### src/rtl/i2s_rx.sv
// I2S receiver: oversamples sclk/lrclk/din on in_mclk and
// emits one left/right word pair per frame with a strobe.
module i2s_rx #(
    parameter int G_BITS = 16
) (
    input  logic              in_mclk,
    input  logic              in_reset,
    input  logic              in_sclk,
    input  logic              in_lrclk,
    input  logic              in_din,
    output logic [G_BITS-1:0] out_frame_1,
    output logic [G_BITS-1:0] out_frame_2,
    output logic              out_frame_strobe,
    output logic              out_locked,
    output logic              out_len_error
);

    localparam int CW = $clog2(G_BITS + 2);
    localparam logic [CW-1:0] C_MAX  = CW'(G_BITS + 1);
    localparam logic [CW-1:0] C_LAST = CW'(G_BITS - 1);

    typedef enum logic [1:0] {
        SYNC  = 2'd0,
        LEFT  = 2'd1,
        RIGHT = 2'd2
    } state_t;

    state_t state, state_nxt;

    logic [1:0] sclk_sr, lrclk_sr, din_sr;
    logic       sclk_q, ws_prev;
    logic       sclk_s, lrclk_s, din_s;
    logic       bit_ev, ws_chg;

    logic [G_BITS-1:0] shift, shift_nxt, hold;
    logic [CW-1:0]     cnt, cnt_nxt;
    logic              short_word;

    logic lock_ev, close_left, close_right, shift_en;

    assign sclk_s  = sclk_sr[1];
    assign lrclk_s = lrclk_sr[1];
    assign din_s   = din_sr[1];
    assign bit_ev  = sclk_s & ~sclk_q;
    assign ws_chg  = bit_ev & (lrclk_s != ws_prev);

    always_ff @(posedge in_mclk or posedge in_reset) begin
        if (in_reset) begin
            sclk_sr  <= '0;
            lrclk_sr <= '0;
            din_sr   <= '0;
            sclk_q   <= 1'b0;
            ws_prev  <= 1'b0;
        end else begin
            sclk_sr  <= {sclk_sr[0], in_sclk};
            lrclk_sr <= {lrclk_sr[0], in_lrclk};
            din_sr   <= {din_sr[0], in_din};
            sclk_q   <= sclk_s;
            if (bit_ev) ws_prev <= lrclk_s;
        end
    end

    // Current bit lands at G_BITS-1-cnt; bits past the word width are dropped.
    always_comb begin
        shift_nxt = shift;
        for (int i = 0; i < G_BITS; i++) begin
            if (cnt == CW'(G_BITS - 1 - i)) shift_nxt[i] = din_s;
        end
        cnt_nxt    = (cnt == C_MAX) ? cnt : cnt + CW'(1);
        short_word = cnt < C_LAST;
    end

    always_ff @(posedge in_mclk or posedge in_reset) begin
        if (in_reset) state <= SYNC;
        else          state <= state_nxt;
    end

    always_comb begin
        state_nxt = state;
        unique case (state)
            SYNC:    if (bit_ev && ws_prev && !lrclk_s) state_nxt = LEFT;
            LEFT:    if (ws_chg) state_nxt = RIGHT;
            RIGHT:   if (ws_chg) state_nxt = LEFT;
            default: state_nxt = SYNC;
        endcase
    end

    always_comb begin
        lock_ev     = (state == SYNC) & bit_ev & ws_prev & ~lrclk_s;
        close_left  = (state == LEFT) & ws_chg;
        close_right = (state == RIGHT) & ws_chg;
        shift_en    = (state != SYNC) & bit_ev & ~ws_chg;
    end

    always_ff @(posedge in_mclk or posedge in_reset) begin
        if (in_reset) begin
            shift            <= '0;
            cnt              <= '0;
            hold             <= '0;
            out_frame_1      <= '0;
            out_frame_2      <= '0;
            out_frame_strobe <= 1'b0;
            out_locked       <= 1'b0;
            out_len_error    <= 1'b0;
        end else begin
            out_frame_strobe <= 1'b0;
            if (lock_ev) begin
                shift      <= '0;
                cnt        <= '0;
                out_locked <= 1'b1;
            end else if (close_left) begin
                hold  <= shift_nxt;
                shift <= '0;
                cnt   <= '0;
                if (short_word) out_len_error <= 1'b1;
            end else if (close_right) begin
                out_frame_1      <= hold;
                out_frame_2      <= shift_nxt;
                out_frame_strobe <= 1'b1;
                shift            <= '0;
                cnt              <= '0;
                if (short_word) out_len_error <= 1'b1;
            end else if (shift_en) begin
                shift <= shift_nxt;
                cnt   <= cnt_nxt;
            end
        end
    end

endmodule

### config.mk
export PLATFORM = ihp-sg13g2
export DESIGN_NAME = i2s_rx
export DESIGN_NICKNAME = d
export VERILOG_FILES = /design/src/rtl/i2s_rx.sv
export SDC_FILE = /design/constraint.sdc
export NUM_CORES = 1
export LEC_CHECK = 0
export ABC_AREA = 1
export BUFFER_PORTS_ARGS = -buffer_cell sg13g2_buf_2
export CAP_MARGIN = 0
export CORE_MARGIN = 20
export CORE_UTILIZATION = 40
export CTS_CLUSTER_DIAMETER = 120
export DETAILED_ROUTE_END_ITERATION = 8
export HOLD_SLACK_MARGIN = 0.08
export MAX_ROUTING_LAYER = Metal4
export PLACE_DENSITY = 0.59
export SLEW_MARGIN = 0
export SYNTH_ARGS = -nofsm -noshare
export SYNTH_HDL_FRONTEND = slang
export SYNTH_SLANG_ARGS = --single-unit
### constraint.sdc
create_clock -name in_mclk -period 2 [get_ports in_mclk]
set_input_delay 0 -clock in_mclk [delete_from_list [all_inputs] [get_ports in_mclk]]
set_output_delay 0 -clock in_mclk [all_outputs]
set_load 0.02 [all_outputs]
; ---- Word level (Yosys, flattened, before mapping)
; Cells that the tools add are included.
; W data, S select, Z words.
[op_classes]
n_addsub = 1
n_lt_le_gt_ge = 1
n_eq_ne = 23
muxes = 35
n_bitwise = 14
n_reduce_logical = 13
[op_table]
columns = cell, count
row1 = $mux W16, 4
row2 = $eq A5 B4 Y1 const B, 8
row3 = $mux W5, 5
row4 = $mux W1, 22
row5 = $eq A5 B3 Y1 const B, 4
row6 = $eq A5 B2 Y1 const B, 2
row7 = $and A1 B1 Y1, 9
row8 = $mux W2, 3
row9 = $ne A2 B2 Y1 const B, 3
row10 = $pmux W2 S3, 1
row11 = $reduce_and A2 Y1, 3
row12 = $reduce_and A3 Y1, 2
row13 = $add A5 B1 Y5 const B, 1
row14 = $eq A5 B1 Y1 const B, 1
row15 = $eq A5 B5 Y1 const B, 1
row16 = $logic_not A5 Y1, 1
row17 = $lt A5 B4 Y1 const B, 1
row18 = $not A1 Y1, 5
row19 = $ne A4 B4 Y1 const B, 1
row20 = $reduce_bool A2 Y1, 2
row21 = $reduce_bool A4 Y1, 1
row22 = $eq A2 B1 Y1 const B, 1
row23 = $eq A2 B2 Y1 const B, 1
row24 = $logic_and A1 B1 Y1, 2
row25 = other kinds (3), 3
[word_totals]
reg_bits = 82
output_inout_bits = 35
elab_cells = 101

; ---- Logic depth before layout (Yosys ltp)
[depth]
ltp_word = 9
mapped_depth = 9
mapped_depth_nobuf = 8

; ---- Least setup slack after synthesis
; Ideal clock, no wire load.
[synth_timing]
path_kind = reg-to-reg
from = register cnt[0]
to = register shift[2]
setup_ps = 121
arrival_time_ps = 802
required_time_ps = 1879
setup_slack_ps = 1077
path_stages_with_launch = 8
n_path_buf = 1
synth_period_minus_slack_ps = 923
cell_sequence = dfrbpq_1 -> buf_8 -> inv_1 -> nor3_1 -> nand2_1 -> o21ai_1 -> nor2_1 -> nor2_1
[synth_between]
elab_chain_cells = 6
[synth_lines]
columns = item, line_no
row1 = from (decl), 36  ; logic [CW-1:0] cnt, cnt_nxt;
row2 = from (signal assigned), 125  ; cnt <= cnt_nxt;
row3 = $eq A5 B4 Y1, 67  ; if (cnt == CW'(G_BITS - 1 - i)) shift_nxt[i] = din_s;
row4 = $mux W1, 67
row5 = $mux W16, 123  ; end else if (shift_en) begin
row6 = $mux W16, 116  ; end else if (close_right) begin
row7 = $mux W16, 111  ; end else if (close_left) begin
row8 = $mux W16, 107  ; if (lock_ev) begin
row9 = to (signal assigned), 124  ; shift <= shift_nxt;
row10 = to (decl), 35  ; logic [G_BITS-1:0] shift, shift_nxt, hold;
; No other way between the ends. The select of a mux whose other input is x is not followed.
; A chain may end at the register's enable or synchronous reset.

; ---- Worst setup path in the final report
[layout_timing]
from = register ws_prev
to = register shift[12]
[layout_between]
elab_chain_cells = 6
elab_cells_between_ends = 12
cone_classes = eq/ne (1) / mux (3) / bitwise (7) / reduce/logical (1)
[layout_lines]
columns = item, line_no
row1 = from (decl), 31  ; logic sclk_q, ws_prev;
row2 = from (signal assigned), 59  ; if (bit_ev) ws_prev <= lrclk_s;
row3 = $ne A1 B1 Y1, 45  ; assign ws_chg = bit_ev & (lrclk_s != ws_prev);
row4 = $and A1 B1 Y1, 45
row5 = $and A1 B1 Y1, 91  ; close_right = (state == RIGHT) & ws_chg;
row6 = $mux W16, 116
row7 = $mux W16, 111
row8 = $mux W16, 107
; Several ways; a longest one is shown, not always the timed one.

==> results.yml <==
placement:
  io_buffers: 39
  gp_congestion: 0.5769
  dp_hpwl_mm: 7.865
  dpl_worst_slack_ns: 0.6075
timing:
  fin_hold_ws_ns: 0.1225
  final-setup-viol-count: 0
  tns_ns: 0
  fin_crit_sh: 0.7067
  max_freq_mhz: 707.6
  rsz0062_at_grt: "no"
  drv_slew: 0
  tightest_slew_ns: 0.3473
  clock_skew_ns: 0.003847
  final.setup.worst_slack_ns: 0.5867
  fin_crit_ns: 1.413
  drv_fanout: 1
  hold_violations: 0
  slew_headroom: 0.8615
logic_synthesis:
  syn_area_um2: 6496
  synth.top_cell.area_share: 0.6184
  synthTopCellsByArea: "dfrbpq_1 (62%), nand2_1 (14%), o21ai_1 (5.7%), nor2_1 (5.5%), mux2_1 (3.6%)"
  synth_warnings: 1
  synth_fp_nets: 386
  ys_types: 18
  ys_seq_elements: 82
  seq_area_frac_synth: 0.6184
  netlist_instances: 381
  synth_top_area_cell: "dfrbpq_1"
  syn_avg_cell_area_um2: 17.05
clocking:
  cts_tree: "built"
  cts_htree_levels: 4
  postCtsSetupRepairBufs: 0
  numCtsBuffers: 17
  cts_root_buf: "buf_4"
  clk_latency_ns: 0.33
  cts_sinks: 82
  clk_path_buf_depth: 2
  cts.clk_slew.worst_paths_ns: 0.04
setup_path:
  start_kind: "flip-flop"
  r2r_start: "ws_prev"
  crit_start: "ws_prev"
  r2r_end: "shift[12]"
  crit_arrival_ns: 1.63
  r2r_cells: 7
  critPathCapture: "shift[12]"
  r2r_slack_ns: 0.59
  crit_required_ns: 2.21
  path_class: "flip-flop to flip-flop"
  end_kind: "flip-flop"
  critPathMaxFanout: 8
detailed_routing:
  viasPerCell: 5.629
  wirelength_mm: 10.34
  vias: 2668
  wl_metal3_mm: 4.881
  drtIter0Drc: 105
  wl_metal4_um: 113
  firstDrtPassIters: 4
  ant_nets: 0
  remaining_drc_errors: 0
  wire_per_inst_um: 21.81
  wl_metal2_mm: 5.343
layout:
  area_delta_synth_final_pct: 15.22
  fill_cells: 935
  regArea_um2: 4017
  nets: 467
  drive_gt1_frac: 0.1392
  insertedDiodeCount: 0
  multi_input_area_um2: 2197
global_routing:
  grt_util_metal2: 0.1293
  first_global_vias: 2846
  grt_util_metal4: 0
  grt_pass1_wl_mm: 17.00
  grt_use_total: 0.07369
  grt_busiest_layer: "Metal2"
  grt_max_degree: 17
  antenna_found_initial: 0
  metal3_usage: 0.08743
  grt_overflow: 0
floorplan:
  io_pins: 40
  die_area_um2: 28030
  die_w_um: 167.4
  rows: 33
  die_h_um: 167.4
  nWellTaps: 0
  start_util: 0.4094
  core_area_um2: 15870
flow_run:
  cap_viol_max_count: 0
pwr:
  p_leak_nw: 561.9
  ir_drop_v: 0.01595
  p_per_area_nw_per_um2: 682.0
status:
  status: "finished, violations left"
  violations: "fanout limit"
min_path:
  hold_class: "primary input to flip-flop"
-- stage by stage --
stage | instances | power [mW] | area, um^2 | util
6_report | 474 | 5.104 | 7484 | 0.4717
5_1_grt | 474 | 5.361 | 7484 | 0.4717
4_1_cts | 474 | 5.149 | 7484 | 0.4717
3_5_place_dp | 439 | 4.076 | 6951 | 0.4381
3_3_place_gp | 439 | 4.054 | 6951 | 0.4381
2_1_floorplan | 381 | 3.752 | 6496 | -
-- per-layer routing --
metal | up-vias | share of wire
Metal5 | - | 0
Metal4 | 0 | 0.011
Metal3 | 21 | 0.47
Metal2 | 1207 | 0.52
Metal1 | 1440 | -
-- worst min path at each step --
stage,from,end,cells after the start,slack [ns]
2_1_floorplan,in_din,din_sr[0],0,0.03
3_3_place_gp,in_sclk,sclk_sr[0],1,0.09
3_5_place_dp,in_sclk,sclk_sr[0],1,0.09
4_1_cts,in_din,din_sr[0],2,0.11
5_1_grt,in_din,din_sr[0],2,0.1
6_report,in_din,din_sr[0],2,0.12
-- cell families (layout without fill, tap and decap cells) --
logic type / Yosys count / after routing / synth area share
AOI/OAI and AO/OA: 51 / 51 / 0.07123
xor gates and xnor gates: 2 / 2 / 0.004469
buffers and inverters: 38 / 131 / 0.04330
DFF: 82 / 82 / 0.6184
muxes: 13 / 13 / 0.03631
and+or+nand+nor: 195 / 195 / 0.2263
-- cells in the mapped netlist, drive strengths merged --
| cell type | instances |
|---|---|
| dfrbpq | 82 |
| mux2 | 13 |
| nand3 | 6 |
| nor2 | 51 |
| xnor2 | 2 |
| o21ai | 41 |
| nand2 | 126 |
| nor2b | 5 |
| nand2b | 4 |
| nor3 | 3 |
| buf | 14 |
| inv | 24 |
| a21oi | 10 |
-- critical path, cell delays in order, from the launching register on --
cell and delay, ns:
dfrbpq_1 0.19, xnor2_1 0.20, nor2_1 0.10, a21oi_1 0.25, buf_2 0.21, buf_1 0.20, o21ai_1 0.09, nor2_1 0.05
-- final cells by class --
cell class,count,share of cell area
clock buffer,17,0.05236
clock inverter,14,0.01018
inverter,24,0.01770
multi-input combinational,261,0.2936
sequential,82,0.5367
timing repair buffer,76,0.08945
-- cell usage in the layout, fill, tap and decap left out --
cell type and n:
inv_2 1, nor2_1 49, nand2b_1 4, dlygate4sd3_1 4, buf_4 2, nand3_1 6, buf_2 41, inv_1 37
buf_1 30, nor2_2 2, mux2_1 13, a21oi_1 10, nand2_2 4, o21ai_1 41, nor3_1 3, xnor2_1 2
dfrbpq_1 82, buf_8 16, nor2b_1 5, nand2_1 122
-- state kept, by name, indices dropped and copies added, names as in the netlist --
register,flops
cnt,5
out_frame_1,16
din_sr,2
sclk_sr,2
out_frame_2,16
lrclk_sr,2
hold,16
out_locked,1
ws_prev,1
state,2
out_len_error,1
sclk_q,1
shift,16
out_frame_strobe,1
-- power by group --
part           total, mW  switching (mW)  internal, mW
Combinational      0.918           0.549         0.369
Clock               1.07           0.442         0.624
Sequential          3.12           0.177          2.94
Total               5.10            1.17          3.94
-- what timing repair did --
item	CTS	global route
hold buffers	4	0
resized for setup	0	0
hold endpoints to repair	5	0
Power figures use the tool's default switching activity.
